File: src/rtl/iob_e_cycle_pkg.sv
// Shared definitions for the IO bus cycle termination engine and the IO bus master.
package iob_e_cycle_pkg;

    localparam logic [1:0] TERM_DTACK = 2'b00;
    localparam logic [1:0] TERM_VPA   = 2'b01;
    localparam logic [1:0] TERM_BERR  = 2'b10;
    localparam logic [1:0] TERM_TMO   = 2'b11;

    localparam int unsigned E_PERIOD_DEF  = 10;
    localparam int unsigned VMA_PHASE_DEF = 2;

    typedef enum logic [2:0] {
        StIdle,
        StWait,
        StVpaw,
        StVma,
        StDone
    } state_e;

endpackage

File: src/rtl/iob_e_cycle_if.sv
// IO bus termination signals between the master sequencer side and the termination engine.
interface iob_e_cycle_if;
    logic       E_IOB;
    logic       nDTACK_IOB;
    logic       nVPA_IOB;
    logic       nBERR_IOB;
    logic       Active;
    logic       nVMA_IOB;
    logic       Done;
    logic [1:0] Term;
    logic [3:0] EPhase;

    modport master (
        output E_IOB, nDTACK_IOB, nVPA_IOB, nBERR_IOB, Active,
        input  nVMA_IOB, Done, Term, EPhase
    );

    modport slave (
        input  E_IOB, nDTACK_IOB, nVPA_IOB, nBERR_IOB, Active,
        output nVMA_IOB, Done, Term, EPhase
    );
endinterface

File: src/rtl/iob_e_cycle_sync.sv
// N-stage flop synchroniser for active-low bus strobes; idles deasserted (1) out of reset.
module iob_e_cycle_sync #(
    parameter int unsigned STAGES = 2
) (
    input  logic i_clk,
    input  logic i_rst,
    input  logic i_d,
    output logic o_q
);
    logic [STAGES-1:0] r_q;

    always_ff @(posedge i_clk) begin
        if (i_rst) begin
            r_q <= '1;
        end else begin
            r_q[0] <= i_d;
            for (int i = 1; i < int'(STAGES); i++) begin
                r_q[i] <= r_q[i-1];
            end
        end
    end

    assign o_q = r_q[STAGES-1];
endmodule

File: src/rtl/iob_e_cycle.sv
// Resolves each IO bus cycle as DTACK, E-aligned VPA/VMA, bus error or local timeout,
// and tracks the E phase used to place nVMA.
module iob_e_cycle
    import iob_e_cycle_pkg::*;
#(
    parameter int unsigned SYNC_STAGES  = 2,
    parameter int unsigned E_PERIOD     = E_PERIOD_DEF,
    parameter int unsigned VMA_PHASE    = VMA_PHASE_DEF,
    parameter int unsigned TIMEOUT_CLKS = 255
) (
    input  logic         CLK_IOB,
    input  logic         RES,
    iob_e_cycle_if.slave bus
);
    localparam logic [3:0] LP_PHASE_MAX = 4'(E_PERIOD - 1);
    localparam logic [3:0] LP_VMA_PHASE = 4'(VMA_PHASE);
    localparam logic [7:0] LP_TMO_LAST  = 8'(TIMEOUT_CLKS - 1);

    logic       w_ndtack_s;
    logic       w_nvpa_s;
    logic       w_nberr_s;
    logic       w_efall;
    logic       w_vma_slot;
    logic [3:0] w_ephase_d;

    state_e     r_state;
    logic       r_e_q;
    logic       r_nvma;
    logic       r_done;
    logic [1:0] r_term;
    logic [3:0] r_ephase;
    logic [7:0] r_tmo_cnt;

    iob_e_cycle_sync #(.STAGES(SYNC_STAGES)) u_sync_dtack (
        .i_clk (CLK_IOB),
        .i_rst (RES),
        .i_d   (bus.nDTACK_IOB),
        .o_q   (w_ndtack_s)
    );

    iob_e_cycle_sync #(.STAGES(SYNC_STAGES)) u_sync_vpa (
        .i_clk (CLK_IOB),
        .i_rst (RES),
        .i_d   (bus.nVPA_IOB),
        .o_q   (w_nvpa_s)
    );

    iob_e_cycle_sync #(.STAGES(SYNC_STAGES)) u_sync_berr (
        .i_clk (CLK_IOB),
        .i_rst (RES),
        .i_d   (bus.nBERR_IOB),
        .o_q   (w_nberr_s)
    );

    assign w_efall = r_e_q & ~bus.E_IOB;

    always_comb begin
        w_ephase_d = r_ephase;
        if (w_efall) begin
            w_ephase_d = '0;
        end else if (r_ephase != LP_PHASE_MAX) begin
            w_ephase_d = r_ephase + 4'd1;
        end
    end

    // Enter VMA on the edge that loads EPhase==VMA_PHASE so nVMA and the phase change together.
    assign w_vma_slot = (w_ephase_d == LP_VMA_PHASE) && !bus.E_IOB;

    always_ff @(posedge CLK_IOB) begin
        if (RES) begin
            r_state   <= StIdle;
            r_e_q     <= 1'b0;
            r_ephase  <= '0;
            r_nvma    <= 1'b1;
            r_done    <= 1'b0;
            r_term    <= TERM_DTACK;
            r_tmo_cnt <= '0;
        end else begin
            r_e_q    <= bus.E_IOB;
            r_ephase <= w_ephase_d;
            unique case (r_state)
                StIdle: begin
                    r_done <= 1'b0;
                    r_nvma <= 1'b1;
                    if (bus.Active) begin
                        r_state   <= StWait;
                        r_tmo_cnt <= '0;
                    end
                end
                StWait: begin
                    if (!bus.Active) begin
                        r_state <= StIdle;
                    end else begin
                        r_tmo_cnt <= r_tmo_cnt + 8'd1;
                        if (!w_nberr_s) begin
                            r_state <= StDone;
                            r_done  <= 1'b1;
                            r_term  <= TERM_BERR;
                        end else if (!w_ndtack_s) begin
                            r_state <= StDone;
                            r_done  <= 1'b1;
                            r_term  <= TERM_DTACK;
                        end else if (!w_nvpa_s) begin
                            r_state <= StVpaw;
                        end else if (r_tmo_cnt == LP_TMO_LAST) begin
                            r_state <= StDone;
                            r_done  <= 1'b1;
                            r_term  <= TERM_TMO;
                        end
                    end
                end
                StVpaw: begin
                    if (!bus.Active) begin
                        r_state <= StIdle;
                    end else if (!w_nberr_s) begin
                        r_state <= StDone;
                        r_done  <= 1'b1;
                        r_term  <= TERM_BERR;
                    end else if (w_vma_slot) begin
                        r_state <= StVma;
                        r_nvma  <= 1'b0;
                    end
                end
                StVma: begin
                    // Entry needs E low, so the first EFall seen here always follows an E-high span.
                    if (!bus.Active) begin
                        r_state <= StIdle;
                        r_nvma  <= 1'b1;
                    end else if (w_efall) begin
                        r_state <= StDone;
                        r_done  <= 1'b1;
                        r_term  <= TERM_VPA;
                        r_nvma  <= 1'b1;
                    end
                end
                StDone: begin
                    if (!bus.Active) begin
                        r_state <= StIdle;
                        r_done  <= 1'b0;
                        r_nvma  <= 1'b1;
                    end
                end
                default: r_state <= StIdle;
            endcase
        end
    end

    assign bus.nVMA_IOB = r_nvma;
    assign bus.Done     = r_done;
    assign bus.Term     = r_term;
    assign bus.EPhase   = r_ephase;
endmodule

File: src/flat_wrapper.sv
// flat-port wrapper written by rule: the top's interface ports become plain ports
module iob_e_cycle_flat import iob_e_cycle_pkg::*;
#(
    parameter int unsigned SYNC_STAGES  = 2,
    parameter int unsigned E_PERIOD     = E_PERIOD_DEF,
    parameter int unsigned VMA_PHASE    = VMA_PHASE_DEF,
    parameter int unsigned TIMEOUT_CLKS = 255
)
  (CLK_IOB, RES, bus_E_IOB, bus_nDTACK_IOB, bus_nVPA_IOB, bus_nBERR_IOB, bus_Active, bus_nVMA_IOB, bus_Done, bus_Term, bus_EPhase);
  iob_e_cycle_if bus_i ();
  input  logic CLK_IOB;
  input  logic RES;
  input wire logic [$bits(bus_i.E_IOB)-1:0] bus_E_IOB;
  input wire logic [$bits(bus_i.nDTACK_IOB)-1:0] bus_nDTACK_IOB;
  input wire logic [$bits(bus_i.nVPA_IOB)-1:0] bus_nVPA_IOB;
  input wire logic [$bits(bus_i.nBERR_IOB)-1:0] bus_nBERR_IOB;
  input wire logic [$bits(bus_i.Active)-1:0] bus_Active;
  output wire logic [$bits(bus_i.nVMA_IOB)-1:0] bus_nVMA_IOB;
  output wire logic [$bits(bus_i.Done)-1:0] bus_Done;
  output wire logic [$bits(bus_i.Term)-1:0] bus_Term;
  output wire logic [$bits(bus_i.EPhase)-1:0] bus_EPhase;
  assign bus_i.E_IOB = bus_E_IOB;
  assign bus_i.nDTACK_IOB = bus_nDTACK_IOB;
  assign bus_i.nVPA_IOB = bus_nVPA_IOB;
  assign bus_i.nBERR_IOB = bus_nBERR_IOB;
  assign bus_i.Active = bus_Active;
  assign bus_nVMA_IOB = bus_i.nVMA_IOB;
  assign bus_Done = bus_i.Done;
  assign bus_Term = bus_i.Term;
  assign bus_EPhase = bus_i.EPhase;
  iob_e_cycle #(.SYNC_STAGES(SYNC_STAGES), .E_PERIOD(E_PERIOD), .VMA_PHASE(VMA_PHASE), .TIMEOUT_CLKS(TIMEOUT_CLKS)) u_core (.CLK_IOB(CLK_IOB), .RES(RES), .bus(bus_i));
endmodule
File: config.mk
export PLATFORM = asap7
export DESIGN_NAME = iob_e_cycle_flat
export DESIGN_NICKNAME = d
export VERILOG_FILES = /design/src/rtl/iob_e_cycle_pkg.sv /design/src/rtl/iob_e_cycle_if.sv /design/src/rtl/iob_e_cycle_sync.sv /design/src/rtl/iob_e_cycle.sv /design/src/flat_wrapper.sv
export SDC_FILE = /design/constraint.sdc
export NUM_CORES = 1
export LEC_CHECK = 0
export ABC_AREA = 1
export CAP_MARGIN = 0
export CORE_UTILIZATION = 45
export CORNER = BC
export CTS_CLUSTER_SIZE = 30
export DETAILED_ROUTE_END_ITERATION = 10
export DONT_BUFFER_PORTS = 1
export RECOVER_POWER = 100
export SLEW_MARGIN = 20
export SYNTH_ARGS = -nofsm -noshare
export SYNTH_HDL_FRONTEND = slang
export SYNTH_SLANG_ARGS = --single-unit
File: constraint.sdc
# times in ps, capacitances in fF
create_clock -name CLK_IOB -period 210 [get_ports CLK_IOB]
set_clock_uncertainty 20 [all_clocks]
set_input_delay 21 -clock CLK_IOB [delete_from_list [all_inputs] [get_ports CLK_IOB]]
set_output_delay 21 -clock CLK_IOB [all_outputs]
set_load 0.5 [all_outputs]
File: asap7_excerpts/config.mk
# From asap7/config.mk (excerpt)
# A value set with ?= is a default, which the design's own settings replace.
export DONT_USE_CELLS          = *x1p*_ASAP7* *xp*_ASAP7*
export DONT_USE_CELLS          += SDF* ICG*
export MIN_ROUTING_LAYER       ?= M2
export MIN_CLK_ROUTING_LAYER   ?= M4
export MAX_ROUTING_LAYER       ?= M7
File: asap7_excerpts/tech.lef
# From asap7/lef/asap7_tech_1x_201209.lef (excerpt)
LAYER M1
  TYPE ROUTING ;
  DIRECTION VERTICAL ;
  PITCH 0.036 ;
  WIDTH 0.018 ;
END M1
LAYER M2
  TYPE ROUTING ;
  DIRECTION HORIZONTAL ;
  WIDTH 0.018 ;
  PITCH 0.045 0.036 ;
END M2
LAYER M3
  TYPE ROUTING ;
  DIRECTION VERTICAL ;
  PITCH 0.036 ;
  WIDTH 0.018 ;
END M3
LAYER M4
  TYPE ROUTING ;
  DIRECTION HORIZONTAL ;
  PITCH 0.048 ;
  WIDTH 0.024 ;
END M4
LAYER M5
  TYPE ROUTING ;
  DIRECTION VERTICAL ;
  PITCH 0.048 ;
  WIDTH 0.024 ;
END M5
LAYER M6
  TYPE ROUTING ;
  DIRECTION HORIZONTAL ;
  PITCH 0.064 ;
  WIDTH 0.032 ;
END M6
LAYER M7
  TYPE ROUTING ;
  DIRECTION VERTICAL ;
  PITCH 0.064 ;
  WIDTH 0.032 ;
  TYPE ROUTING ;
  DIRECTION VERTICAL ;
END M7
# From asap7/lef/asap7sc7p5t_28_R_1x_220121a.lef (excerpt)
SITE asap7sc7p5t
  CLASS CORE ;
  SIZE 0.054 BY 0.270 ;
END asap7sc7p5t
File: asap7_excerpts/setRC.tcl
# From asap7/setRC.tcl (excerpt)
# Resistance in kohm and capacitance in fF, per um of wire. Final timing uses extracted values instead.
set_layer_rc -layer M2 -resistance 4.62311E-02 -capacitance 1.84542E-01
set_layer_rc -layer M3 -resistance 3.63251E-02 -capacitance 1.53955E-01
set_layer_rc -layer M4 -resistance 2.03083E-02 -capacitance 1.89434E-01
set_layer_rc -layer M5 -resistance 1.93005E-02 -capacitance 1.71593E-01
set_layer_rc -layer M6 -resistance 1.18619E-02 -capacitance 1.76146E-01
set_layer_rc -layer M7 -resistance 1.25311E-02 -capacitance 1.47030E-01
set_wire_rc -signal -resistance 3.23151E-02 -capacitance 1.73323E-01
set_wire_rc -clock -resistance 5.13971E-02 -capacitance 1.44549E-01
File: asap7_excerpts/cells.lib
/* Excerpt of the cell library that the flow read, with its values unchanged. It holds, for a
   selection of cell families, the type with the most instances after synthesis (run 1). Some cells
   of the worst setup path after layout (run 1) are included. Some of that path's arcs have their
   delay table, in full. The other tables are samples, cut to their first index points. All files
   have the units and conditions of the first. Other cells, attributes and tables are omitted. */
/* asap7/lib/NLDM/asap7sc7p5t_INVBUF_RVT_FF_nldm_220122.lib.gz */
library (asap7sc7p5t_INVBUF_RVT_FF_nldm_211120) {
  delay_model : table_lookup;
  capacitive_load_unit (1,ff);
  leakage_power_unit : "1pW";
  time_unit : "1ps";
  voltage_unit : "1V";
  nom_temperature : 0;
  nom_voltage : 0.77;
  operating_conditions (PVT_0P77V_0C) {
    process : 1;
    temperature : 0;
    voltage : 0.77;
  }
  cell (INVx1_ASAP7_75t_R) {
    area : 0.04374;
    leakage_power () {
      value : 32.6162;
    }
    pin (Y) {
      direction : output;
      function : "!A";
    }
    pin (A) {
      direction : input;
      capacitance : 0.683716;
      rise_capacitance : 0.683678;
      fall_capacitance : 0.683716;
    }
  }
}
/* asap7/lib/NLDM/asap7sc7p5t_OA_RVT_FF_nldm_211120.lib.gz */
library (asap7sc7p5t_OA_RVT_FF_nldm_211120) {
  lu_table_template (delay_template_7x7_x1) {
    variable_1 : input_net_transition;
    variable_2 : total_output_net_capacitance;
  }
  cell (OA21x2_ASAP7_75t_R) {
    area : 0.10206;
    pin (Y) {
      direction : output;
      function : "(A1 * B) + (A2 * B)";
      timing () {
        related_pin : "A1";
        timing_sense : positive_unate;
        timing_type : combinational;
        cell_rise (delay_template_7x7_x1) {
          index_1 ("5, 10, 20, 40, 80, 160, 320");
          index_2 ("1.44, 2.88, 5.76, 11.52, 23.04, 46.08, 92.16");
          values ( \
            "15.7801, 18.3333, 22.7067, 30.6648, 46.0091, 76.4574, 137.218", \
            "17.2546, 19.8084, 24.1784, 32.1385, 47.4927, 77.9388, 138.706", \
            "20.0816, 22.6091, 26.9702, 34.9336, 50.287, 80.7305, 141.501", \
            "24.225, 26.8158, 31.2289, 39.2793, 54.6635, 85.1009, 145.87", \
            "29.7245, 32.3504, 36.7253, 44.8101, 60.2376, 90.7811, 151.581", \
            "36.7667, 39.6099, 44.1351, 52.1451, 67.4722, 97.9856, 158.933", \
            "45.6464, 48.9037, 53.8097, 61.9531, 77.3175, 107.738, 168.625" \
          );
        }
      }
    }
    pin (A1) {
      direction : input;
      capacitance : 0.618357;
      rise_capacitance : 0.61012;
      fall_capacitance : 0.618357;
    }
    pin (A2) {
      direction : input;
      capacitance : 0.64849;
      rise_capacitance : 0.64849;
      fall_capacitance : 0.648421;
    }
    pin (B) {
      direction : input;
      capacitance : 0.636321;
      rise_capacitance : 0.636321;
      fall_capacitance : 0.629252;
    }
  }
}
/* asap7/lib/NLDM/asap7sc7p5t_SIMPLE_RVT_FF_nldm_211120.lib.gz */
library (asap7sc7p5t_SIMPLE_RVT_FF_nldm_250407) {
  lu_table_template (delay_template_7x7) {
    variable_1 : input_net_transition;
    variable_2 : total_output_net_capacitance;
  }
  cell (NAND2x1_ASAP7_75t_R) {
    area : 0.08748;
    cell_leakage_power : 73.0228;
    leakage_power () {
      value : 73.0228;
    }
    pin (Y) {
      direction : output;
      function : "(!A) + (!B)";
    }
    pin (A) {
      direction : input;
      capacitance : 1.07898;
      rise_capacitance : 1.07898;
      fall_capacitance : 1.04531;
    }
    pin (B) {
      direction : input;
      capacitance : 1.08055;
      rise_capacitance : 1.07894;
      fall_capacitance : 1.08055;
    }
  }
  cell (NAND2x2_ASAP7_75t_R) {
    area : 0.1458;
    pin (Y) {
      direction : output;
      function : "(!A) + (!B)";
      timing () {
        related_pin : "B";
        timing_sense : negative_unate;
        timing_type : combinational;
        cell_fall (delay_template_7x7) {
          index_1 ("5, 10, 20, 40, 80, 160, 320");
          index_2 ("1.44, 2.88, 5.76, 11.52, 23.04, 46.08, 92.16");
          values ( \
            "5.19586, 6.74077, 9.7204, 15.5943, 27.2733, 50.5912, 97.2108", \
            "6.33679, 8.18775, 11.2237, 17.1119, 28.8092, 52.1383, 98.758", \
            "7.66387, 10.1078, 13.9841, 20.1783, 31.9038, 55.2383, 101.869", \
            "9.16517, 12.4305, 17.5801, 25.558, 38.0818, 61.4642, 108.167", \
            "10.6479, 14.888, 21.7986, 32.4248, 48.6971, 73.8867, 120.57", \
            "11.4928, 17.1735, 26.2761, 40.5253, 62.1803, 94.8745, 145.462", \
            "10.3385, 17.9382, 30.049, 48.7805, 77.8976, 121.511, 187.362" \
          );
        }
      }
    }
    pin (A) {
      direction : input;
      capacitance : 2.09909;
      rise_capacitance : 2.09909;
      fall_capacitance : 2.03619;
    }
    pin (B) {
      direction : input;
      capacitance : 2.22176;
      rise_capacitance : 2.21795;
      fall_capacitance : 2.22176;
    }
  }
  cell (NOR2x1_ASAP7_75t_R) {
    area : 0.08748;
    cell_leakage_power : 45.8729;
    leakage_power () {
      value : 45.8729;
    }
    pin (Y) {
      direction : output;
      function : "(!A * !B)";
      timing () {
        related_pin : "A";
        timing_sense : negative_unate;
        timing_type : combinational;
        cell_rise (delay_template_7x7) {
          index_1 ("5, 10, 20, 40, 80, 160, 320");
          index_2 ("0.72, 1.44, 2.88, 5.76, 11.52, 23.04, 46.08");
          values ( \
            "6.86443, 8.7756, 12.5136, 19.903, 34.6269, 64.0376, 122.84", \
            "8.09743, 10.0696, 13.8263, 21.2394, 35.9857, 65.4102, 124.214", \
            "9.68593, 12.0373, 16.2116, 23.694, 38.4751, 67.9067, 126.715", \
            "11.8207, 14.7139, 19.708, 28.227, 43.2802, 72.8003, 131.671", \
            "14.3046, 18.1744, 24.5239, 34.8944, 52.2046, 82.3969, 141.324", \
            "17.0951, 22.3245, 30.7872, 44.084, 65.2124, 100.05, 160.623", \
            "20.6172, 27.5904, 38.7637, 56.2782, 83.3718, 126.063, 195.986" \
          );
        }
      }
    }
    pin (A) {
      direction : input;
      capacitance : 1.08944;
      rise_capacitance : 1.05275;
      fall_capacitance : 1.08944;
    }
    pin (B) {
      direction : input;
      capacitance : 1.10419;
      rise_capacitance : 1.10419;
      fall_capacitance : 1.10223;
    }
  }
}
/* asap7/lib/NLDM/asap7sc7p5t_SEQ_RVT_FF_nldm_220123.lib */
library (asap7sc7p5t_SEQ_RVT_FF_nldm_220123) {
  power_lut_template (passive_power_template_7x1) {
    variable_1 : input_transition_time;
  }
  cell (DFFHQNx1_ASAP7_75t_R) {
    area : 0.2916;
    leakage_power () {
      value : 150.698;
    }
    pin (QN) {
      direction : output;
      function : "IQN";
    }
    pin (CLK) {
      direction : input;
      capacitance : 0.52201;
      rise_capacitance : 0.517449;
      fall_capacitance : 0.52201;
      internal_power () {
        when : "(!D * !QN)";
        fall_power (passive_power_template_7x1) {
          index_1 ("5, 10, 20");
          values ( \
            "0.729938, 0.724046, 0.718802" \
          );
        }
      }
    }
    pin (D) {
      direction : input;
      capacitance : 0.62135;
      rise_capacitance : 0.62135;
      fall_capacitance : 0.619256;
    }
    ff (IQN,IQNN) {
      clocked_on : "CLK";
      next_state : "!D";
    }
  }
}
The excerpt's cells in the synthesized netlist (run 1)
Cells by type: INVx1 (count 33, total area 1.443 um^2); DFFHQNx1 (count 26, total area 7.582 um^2); NAND2x1 (count 24, total area 2.100 um^2); NOR2x1 (count 23, total area 2.012 um^2); OA21x2 (count 6, total area 0.612 um^2); NAND2x2 (count 4, total area 0.583 um^2); other types (19) (count 76, total area 8.588 um^2); all cells (count 192, total area 22.920 um^2).

Cell delays on the worst setup path of the routed design (run 1)
Extracted parasitics: loads include the wires, and delays are computed at the effective capacitance, not at the whole load.

Kind: reg-to-reg. Launch clock arrival: 38.8 ps.

Arcs: DFFHQNx1 (arc CLK -> QN, edges rise -> rise, input wire delay 0.0 ps, input slew 35.3 ps, load 6.24 fF, cell delay 59.7 ps, output arrival 98.5 ps); INVx4 (arc A -> Y, edges rise -> fall, input wire delay 0.7 ps, input slew 45.9 ps, load 3.15 fF, cell delay 9.5 ps, output arrival 108.7 ps); NAND2x2 (arc B -> Y, edges fall -> rise, input wire delay 0.3 ps, input slew 12.9 ps, load 2.65 fF, cell delay 10.4 ps, output arrival 119.4 ps); NOR2x1 (arc B -> Y, edges rise -> fall, input wire delay 0.3 ps, input slew 19.2 ps, load 1.93 fF, cell delay 12.6 ps, output arrival 132.3 ps); NAND2x1 (arc A -> Y, edges fall -> rise, input wire delay 0.1 ps, input slew 18.4 ps, load 2.65 fF, cell delay 17.5 ps, output arrival 149.9 ps); INVx2 (arc A -> Y, edges rise -> fall, input wire delay 0.1 ps, input slew 22.4 ps, load 2.59 fF, cell delay 9.5 ps, output arrival 159.5 ps); NOR2x1 (arc A -> Y, edges fall -> rise, input wire delay 0.2 ps, input slew 11.9 ps, load 3.43 fF, cell delay 15.6 ps, output arrival 175.3 ps); NAND2x2 (arc B -> Y, edges rise -> fall, input wire delay 0.2 ps, input slew 24.9 ps, load 4.58 fF, cell delay 13.0 ps, output arrival 188.6 ps); NOR2x2 (arc B -> Y, edges fall -> rise, input wire delay 0.3 ps, input slew 17.9 ps, load 2.09 fF, cell delay 10.0 ps, output arrival 198.9 ps); OA21x2 (arc A1 -> Y, edges rise -> rise, input wire delay 0.1 ps, input slew 12.7 ps, load 0.67 fF, cell delay 16.7 ps, output arrival 215.7 ps).

Arrival: 215.7 ps. Required time: 221.6 ps. Slack: 5.9 ps.

==> summary.txt, run 1 <==
Layout
  • Multi-input gate area: about 13 um2
  • Final #Nets: between 200 and 250
  • Design area: about 27 um2
  • Final Core Density: approximately 55%
  • Final Non-Filler Cells: 280
  • Sequential Area: approximately 7.6 um2
  • Share of cells above drive strength 1: about 34%
  • Layout area overhead: 19.02%
  • ANT cells: 0
  • Filler Cell Count: ~270

Power and ir drop
  • Final Power: roughly 0.60 mW
  • Sequential share of power: between 30% and 40%
  • Peak supply drop: 4.290 mV
  • Clk pwr share: ~14%
  • Cell Pwr Density: around 22000 nW/um2
  • P_sw: between 0.2 and 0.25 mW
  • Switching Fraction: between 40% and 50%
  • Leakage power: about 17 nW
  • Combinational share of power: a little under half
  • Total internal power: roughly 0.36 mW

STA
  • RSZ-0062 raised after global routing: false
  • Fin. Hold Viols: 2
  • Slew Limit Fails: 0
  • Fin crit period: a little over 200 ps
  • Hold_ws: -0.3766 ps
  • Final Cycle Share: a little over nine tenths
  • Setup TNS: 0 ps
  • Max Freq: a little under 5000 MHz
  • Worst setup margin: 5.944 ps
  • Finish-stage setup viols: 0
  • Slew margin rel.: between 70% and 80%
  • Tightest Pin Transition: between 60 and 70 ps

Global route
  • Global Route Usage Sum: around 6%
  • Vias in the first global route: between 1500 and 2000
  • First-pass GRT wire length: 679 um
  • GRT M4 Usage: slightly above 2%
  • M2 Use GR: between 10 and 15%
  • Gr busiest metal: M2
  • Total congestion overflow: 0
  • M3 Usage GRT: between 10 and 15%
  • Largest net degree at the start of global routing: 16

Logic synthesis
  • Post-synth ARST share: 0%
  • Yosys reg bits: 26
  • Synth top area cells: DFFHQNx1, NAND2x1, NOR2x1
  • Avg Inst Size Synth: 0.1194 um2
  • Cell variety after synth: 25
  • Post-synth top area share: 33.08%
  • Synth top cells by count: INVx1, DFFHQNx1, NAND2x1
  • Most numerous cell in the Yosys netlist: INVx1
  • Post-Syn Area: roughly 23 um2
  • Cell taking the most area after synthesis: DFFHQNx1
  • Cells after Synth: between 150 and 200
  • Main synth FF type: DFFHQNx1
  • Yosys warnings: 1
  • Syn_nets: around 200
  • Seq/Total Area, Yosys: between 30% and 40%

Floorplan
  • Die extent in y: 9.136 um
  • Die width: 9.136 um
  • Num rows: 26
  • Initial core utilization: 46.15%
  • Boundary Pins: 15
  • Die footprint: around 83 um2
  • Core ar.: about 50 um2

Clock network
  • TritonCTS buffer count: 3
  • CTS tree: done
  • CTS max path bufs: 2
  • Skew-Pair Late Insertion Delay: around 39 ps
  • H-tree Lvls: 1
  • Clock Sinks: 26
  • Post-CTS resize count: 0
  • Clock Root Buffer: BUFx2
  • CTS clk-pin slew, worst paths: approximately 35 ps

Run status
  • Status: finished with violations
  • Failing checks: negative hold slack

Drt
  • Vias/cell: around 5.6
  • ANT nets after route: 0
  • Routed vias: between 1500 and 2000
  • Final wirelength: between 400 and 500 um
  • Routed len/inst: approximately 1.4 um
  • Total iterations of the first detailed-routing run: 3
  • Initial drt markers: 27
  • DR DRC count: 0

Critical path
  • Crit path kind: register to register
  • Startpoint types: register
  • Crit Path Max Fanout: 5
  • Crit path DAT: about 220 ps
  • Critical path endpoint category: register
  • Req. time, crit path: approximately 220 ps
  • Worst reg-to-reg setup slack: between 5 and 6 ps

Placement
  • Post-Place Cells: approximately 250
  • Hpwl dp: around 310 um
  • PortBufs: 0
  • Placed inst area: between 20 and 30 um2
  • Worst slack, placed: 5.348 ps
  • RD Place Congestion: about 0.5

Flow run
  • Max-Cap Viols: 0

Min path
  • HP Class: primary input to register
cell type report:
| cell class | count | share of cell area, % |
|---|---|---|
| repair buffers | 33 | 9.621 |
| inverters | 40 | 7.108 |
| multi-input cells | 125 | 48.80 |
| clock inverters | 1 | 0.2672 |
| flip-flops and latches | 26 | 27.85 |
| well taps | 52 | 5.559 |
| clock buffers | 3 | 0.8017 |
path summary, 6_finish.rpt:
path / startpoint / end / cells past startpoint
max: u_core.r_state[0]$_SDFFE_PP0P_ / u_core.r_state[2]$_SDFFE_PP0P_ / 9
min: bus_E_IOB / u_core.r_state[1]$_SDFFE_PP0P_ / 6
max reg2reg: u_core.r_state[0]$_SDFFE_PP0P_ / u_core.r_state[2]$_SDFFE_PP0P_ / 9
min reg2reg: u_core.u_sync_dtack.r_q[0]$_SDFF_PP1_ / u_core.u_sync_dtack.r_q[1]$_SDFF_PP1_ / 1
per-layer routing:
layer | wire (um) | share of wire (%)
M2 | 171 | 42
M5 | 8 | 2.0
M7 | 0 | 0
M3 | 201 | 50
M6 | 0 | 0
M4 | 24 | 5.9
power by group through the flow:
stage          clock [mW]  combinational, mW  sequential [mW]
2_1_floorplan           0              0.213            0.245
3_3_place_gp            0              0.267            0.241
3_5_place_dp            0              0.269            0.241
4_1_cts            0.0857              0.281            0.234
5_1_grt            0.0912              0.292            0.235
6_report           0.0853              0.280            0.234
critical path: stages (launching register included):
cell and delay (ps):
DFFHQNx1 60, INVx4 10, NAND2x2 10, NOR2x1 13, NAND2x1 18, INVx2 9, NOR2x1 16, NAND2x2 13
NOR2x2 10, OA21x2 17
cells in the final DEF (no fill, tap or decap), drive strengths merged:
cell type	count
XNOR2	1
AOI21	10
NOR2	27
OR4	2
INV	41
OAI21	11
NOR3	2
OA21	6
XOR2	3
AO32	1
AND3	6
NAND2	28
DFFHQN	26
AO21	5
OA211	4
OR2	3
NAND3	7
AOI211	1
BUF	36
AND2	8
repair_timing:
item | CTS | global route
setup endpoints to repair | 0 | 2
setup buffers | 0 | 1
hold buffers | 22 | 0
hold endpoints to repair | 24 | 0
flip-flops by register name (all words and copies together), names as in the netlist:
signal                   count
u_core.bus.nVMA_IOB          1
u_core.u_sync_dtack.r_q      2
u_core.r_tmo_cnt             8
u_core.bus.EPhase            4
u_core.r_state               3
u_core.bus.Done              1
u_core.u_sync_vpa.r_q        2
u_core.u_sync_berr.r_q       2
u_core.r_e_q                 1
u_core.bus.Term              2
kinds of logic after synthesis:
group                     after synthesis  share of synthesized area [%]
DFF                                    26                          33.08
and+or+nand+nor                        83                          36.70
buffers and inverters                  41                          8.842
xor gates and xnor gates                4                          2.799
AOI/OAI and AO/OA                      38                          18.58
(Power assumes the default switching activity.)
==> run 2: changes to the inputs <==
--- a/config.mk
+++ b/config.mk
@@ -13,6 +13,7 @@
 export DETAILED_ROUTE_END_ITERATION = 10
 export DONT_BUFFER_PORTS = 1
 export RECOVER_POWER = 100
+export SETUP_SLACK_MARGIN = 50.0
 export SLEW_MARGIN = 20
 export SYNTH_ARGS = -nofsm -noshare
 export SYNTH_HDL_FRONTEND = slang
==> summary.txt, run 2 (synthesis results as in run 1) <==
Layout
  • Layout area overhead: 33.27%
  • Share of cells above drive strength 1: between 40% and 50%
  • ANT cells: 0
  • Sequential Area: 7.611 um2
  • Most frequent cells in the layout: BUFx2, INVx1, BUFx3
  • Filler Cell Count: around 290
  • Multi-input gate area: between 10 and 15 um2
  • Final #Nets: between 200 and 300
  • Most flop-heavy register: u_core.r_tmo_cnt
  • Max reg flops: 8
  • Commonest non-fill, non-tap cell in the layout: BUFx2

Drt
  • Total iterations of the first detailed-routing run: 4
  • Vias/cell: approximately 5.6
  • Initial drt markers: 30
  • ANT nets after route: 0
  • Routed len/inst: 1.403 um
  • Routed vias: between 1500 and 2000
  • DR DRC count: 0
  • Final wirelength: roughly 440 um

Floorplan
  • Die extent in y: 9.136 um
  • Die footprint: ~83 um2
  • Initial core utilization: 46.15%
  • Die width: 9.136 um
  • Core ar.: 49.66 um2
  • Num rows: 26
  • Boundary Pins: 15

Critical path
  • Crit path DAT: around 220 ps
  • Startpoint types: register
  • Worst reg-to-reg setup slack: approximately 9.9 ps
  • Crit Path Max Fanout: 4
  • Crit-path cells: INVx1 -> NOR2x1 -> NAND2x1 -> BUFx3 -> BUFx3 -> NAND2x1 -> AND2x2 -> NAND3x1 -> AOI21x1
  • Crit path kind: register to register
  • Req. time, crit path: about 230 ps
  • CP delay by family, top: simple AND/OR/NAND/NOR gates
  • Critical path buffers and inverters: 3
  • Slowest stage delay, CP: around 54 ps
  • Critical path endpoint category: register
  • Slowest cell on crit path: DFFHQNx1

Clock network
  • CTS clk-pin slew, worst paths: between 30 and 40 ps
  • Clock Sinks: 26
  • Clock Root Buffer: BUFx2
  • CTS max path bufs: 2
  • Skew-Pair Late Insertion Delay: between 40 and 50 ps
  • TritonCTS buffer count: 3
  • CTS Hold Bufs: 32
  • CTS tree: done
  • H-tree Lvls: 1

Power and ir drop
  • Switching Fraction: between 30% and 40%
  • Sequential share of power: between 30% and 40%
  • Leakage power: around 21 nW
  • Peak supply drop: about 4.5 mV
  • Clk pwr share: between 10% and 20%
  • Total internal power: just under 0.4 mW
  • Combinational share of power: about half
  • Cell Pwr Density: roughly 21000 nW/um2
  • P_sw: approximately 0.26 mW

STA
  • Slew margin rel.: just under 90%
  • Slew Limit Fails: 0
  • Setup TNS: 0 ps
  • Worst setup margin: around 9.9 ps
  • Fin crit period: about 200 ps
  • RSZ-0062 raised after global routing: true
  • Fin. Hold Viols: 9
  • Hold_ws: -47.45 ps
  • Final Cycle Share: a little over nine tenths
  • Tightest Pin Transition: ~39 ps
  • Finish-stage setup viols: 0
  • Max Freq: around 5000 MHz

Placement
  • PortBufs: 0
  • Hpwl dp: just under 300 um
  • RD Place Congestion: ~0.50
  • Worst slack, placed: between 3 and 4 ps

Global route
  • Gr busiest metal: M3
  • GRT M4 Usage: ~2.2%
  • Largest net degree at the start of global routing: 16
  • Total congestion overflow: 0
  • M3 Usage GRT: roughly 14%
  • M2 Use GR: 13.77%
  • Global Route Usage Sum: under 10%
  • First-pass GRT wire length: 710 um
  • Vias in the first global route: around 1700

Flow run
  • Max-Cap Viols: 0

Run status
  • Failing checks: negative hold slack
  • Status: finished with violations

Min path
  • HP Class: primary input to register
==> run 2: worst paths after layout <==
path	start	to	cells past startpoint
setup reg to reg	u_core.r_state[2]$_SDFFE_PP0P_	u_core.r_state[1]$_SDFFE_PP0P_	9
setup / recovery	u_core.r_state[2]$_SDFFE_PP0P_	u_core.r_state[1]$_SDFFE_PP0P_	9
hold / removal	RES	u_core.r_state[1]$_SDFFE_PP0P_	1
hold reg to reg	u_core.u_sync_dtack.r_q[0]$_SDFF_PP1_	u_core.u_sync_dtack.r_q[1]$_SDFF_PP1_	2
==> run 2: area by class of cell <==
cell class	count	share of cell area [%]
sequential	26	24.92
tap	52	4.964
clock inverter	1	0.2387
clock buffer	3	0.7160
timing repair buffer	63	17.47
multi-input combinational	125	45.16
inverter	40	6.539
==> run 2: repair_timing <==
action	in CTS	in global routing
pin swaps	19	14
endpoints found under the setup margin	16	16
endpoints found under the hold margin	24	9
setup buffers	17	9
cloned	0	0
gates resized for setup	5	13
==> run 2: through the flow <==
| step | power [mW] | util (%) | cell area (um2) | instances |
|---|---|---|---|---|
| 5_1_grt | 0.6629 | 61.51 | 30.55 | 310 |
| 6_report | 0.6436 | 61.51 | 30.55 | 310 |
| 3_5_place_dp | 0.4968 | 50.09 | 24.87 | 248 |
| 2_1_floorplan | 0.4598 | - | 22.99 | 192 |
| 3_3_place_gp | 0.4944 | 50.09 | 24.87 | 248 |
| 4_1_cts | 0.6202 | 58.81 | 29.20 | 301 |
==> run 2: per-layer routing <==
| layer | wire length (um) | vias up |
|---|---|---|
| M1 | - | 729 |
| M2 | 169 | 928 |
| M3 | 229 | 70 |
| M4 | 29 | 11 |
| M5 | 7 | 0 |
| M6 | 0 | 0 |
| M7 | 0 | - |
==> run 2: power groups by stage <==
stage	Clock [mW]	Combinational (mW)	Sequential, mW
final	0.0867	0.320	0.237
after global routing	0.0914	0.334	0.238
after CTS	0.0866	0.296	0.237
after detailed placement	0	0.251	0.246
after global placement	0	0.249	0.245
after floorplan	0	0.214	0.246
==> run 3: changes to the inputs <==
--- a/config.mk
+++ b/config.mk
@@ -7,11 +7,15 @@
 export LEC_CHECK = 0
 export ABC_AREA = 1
 export CAP_MARGIN = 0
-export CORE_UTILIZATION = 45
+export CELL_PAD_IN_SITES_DETAIL_PLACEMENT = 1
+export CELL_PAD_IN_SITES_GLOBAL_PLACEMENT = 2
+export CORE_UTILIZATION = 36
 export CORNER = BC
+export CTS_CLUSTER_DIAMETER = 40
 export CTS_CLUSTER_SIZE = 30
 export DETAILED_ROUTE_END_ITERATION = 10
 export DONT_BUFFER_PORTS = 1
+export PLACE_DENSITY_LB_ADDON = 0.1
 export RECOVER_POWER = 100
 export SETUP_SLACK_MARGIN = 50.0
 export SLEW_MARGIN = 20
==> summary.txt, run 3 (synthesis results as in run 1) <==
Min path
  • HP Class: primary input to register
  • Hold Path Depth: 4

Layout
  • Layout area overhead: 32.19%
  • Commonest non-fill, non-tap cell in the layout: BUFx2
  • Most frequent cells in the layout: BUFx2, BUFx3, INVx1
  • Share of cells above drive strength 1: 46.85%
  • Most flop-heavy register: u_core.r_tmo_cnt
  • Final Core Density: 48.75%
  • Final #Nets: about 260
  • ANT cells: 0
  • Max reg flops: 8
  • Filler Cell Count: about 450

Placement
  • PortBufs: 0
  • RD Place Congestion: ~0.54
  • Hpwl dp: ~340 um

STA
  • Max Freq: roughly 4900 MHz
  • Slew margin rel.: between 80% and 90%
  • Tightest Pin Transition: around 45 ps
  • Fin. Hold Viols: 0
  • RSZ-0062 raised after global routing: true
  • Final Cycle Share: a little over nine tenths
  • Setup TNS: 0 ps
  • Slew Limit Fails: 0
  • Finish-stage setup viols: 0
  • Fin crit period: just over 200 ps

Critical path
  • Critical path endpoint category: register
  • CP endpoint: u_core.bus.Term[1]$_SDFFE_PP0P_
  • R2r worst-path depth: 8
  • Crit path kind: register to register
  • Crit path DAT: approximately 210 ps
  • Crit Path Max Fanout: 4
  • Req. time, crit path: around 220 ps
  • Reg2reg start: u_core.r_state[1]$_SDFFE_PP0P_
  • Critical path startpoint: u_core.r_state[1]$_SDFFE_PP0P_
  • Worst reg-to-reg setup slack: 8 ps
  • Startpoint types: register
  • R2R Path End: u_core.bus.Term[1]$_SDFFE_PP0P_

Floorplan
  • Die footprint: ~100 um2
  • Initial core utilization: between 30% and 40%
  • Die extent in y: 9.979 um
  • Boundary Pins: 15
  • Die width: approximately 10 um
  • Num rows: 29
  • Core ar.: 62.15 um2

Global route
  • M3 Usage GRT: about an eighth
  • Global Route Usage Sum: under 10%
  • First-pass GRT wire length: 777 um
  • Gr busiest metal: M2
  • Total congestion overflow: 0
  • M2 Use GR: ~14%
  • Largest net degree at the start of global routing: 15
  • GRT M4 Usage: roughly 1.4%
  • Vias in the first global route: between 1500 and 2000

Run status
  • Status: finished, final reports clean

Clock network
  • H-tree Lvls: 1
  • Clock Sinks: 26
  • CTS tree: done
  • CTS clk-pin slew, worst paths: between 30 and 40 ps
  • CTS max path bufs: 2
  • Clock Root Buffer: BUFx2
  • Skew-Pair Late Insertion Delay: between 30 and 40 ps
  • TritonCTS buffer count: 3

Drt
  • ANT nets after route: 0
  • Final wirelength: approximately 470 um
  • Initial drt markers: 13
  • Total iterations of the first detailed-routing run: 2
  • Vias/cell: around 5.5
  • Routed len/inst: 1.503 um
  • DR DRC count: 0
  • Routed vias: ~1700

Power and ir drop
  • Leakage power: 20.61 nW
  • Peak supply drop: 3.732 mV
  • Cell Pwr Density: 20420 nW/um2

Flow run
  • Max-Cap Viols: 0
run 3: what timing repair did:
| item | in CTS | in global routing |
|---|---|---|
| setup endpoints to repair | 16 | 18 |
| endpoints found under the hold margin | 24 | 0 |
| resized for setup | 8 | 13 |
| hold buffers | 29 | 0 |
| setup buffers | 12 | 10 |
| pin swaps | 13 | 8 |
run 3: cell type report:
cell class,instances,area (um2),share of cell area [%]
flip-flops and latches,26,7.611,25.12
multi-input cells,125,13.85,45.72
clock buffers,4,0.2916,0.9625
repair buffers,59,4.782,15.78
inverters,40,2.070,6.834
well taps,58,1.691,5.582
run 3: power by group:
part           total [mW]  internal [mW]  switching (mW)
clock network      0.0840         0.0257          0.0583
registers           0.236          0.218          0.0188
logic               0.298          0.125           0.173
total               0.619          0.368           0.250
run 3: stage by stage:
step	hold slack (ps)	worst slack, ps	instance area, um2	power (mW)	std cells
after floorplan	5.551	8.553	22.99	0.4598	192
after global placement	-1.425	3.864	25.31	0.4987	257
after detailed placement	-0.8908	2.379	25.31	0.5000	257
after CTS	1.218	6.005	29.20	0.6124	302
after global routing	2.085	2.733	30.30	0.6428	312
final	3.832	7.529	30.30	0.6186	312
run 3: routing by layer:
layer / part of all wire, % / wire [um]
M2: 42 / 199
M3: 51 / 239
M4: 4.1 / 19
M6: 0 / 0
M7: 0 / 0
M5: 2.1 / 10
run 3: how the worst min path moves through the flow:
stage                        startpoint                              endpoint  slack, ps
after global routing                RES               u_core.r_e_q$_SDFF_PP0_          2
after floorplan           bus_nBERR_IOB  u_core.u_sync_berr.r_q[0]$_SDFF_PP1_          6
after CTS                           RES      u_core.r_tmo_cnt[1]$_SDFFE_PP0P_          1
after detailed placement            RES       u_core.bus.Term[1]$_SDFFE_PP0P_       -0.9
after global placement              RES          u_core.bus.Done$_SDFFE_PP0P_         -1
final                               RES      u_core.r_tmo_cnt[1]$_SDFFE_PP0P_          4
run 3: worst max-delay path, cell delays in order, from the launching register on:
cell and delay [ps]:
DFFHQNx2 60, AND2x2 26, NOR2x2 9, NAND2x1 9, NAND2x1 17, NOR2x2 15
NAND2x2 17, OAI21x1 10, AOI21x1 8
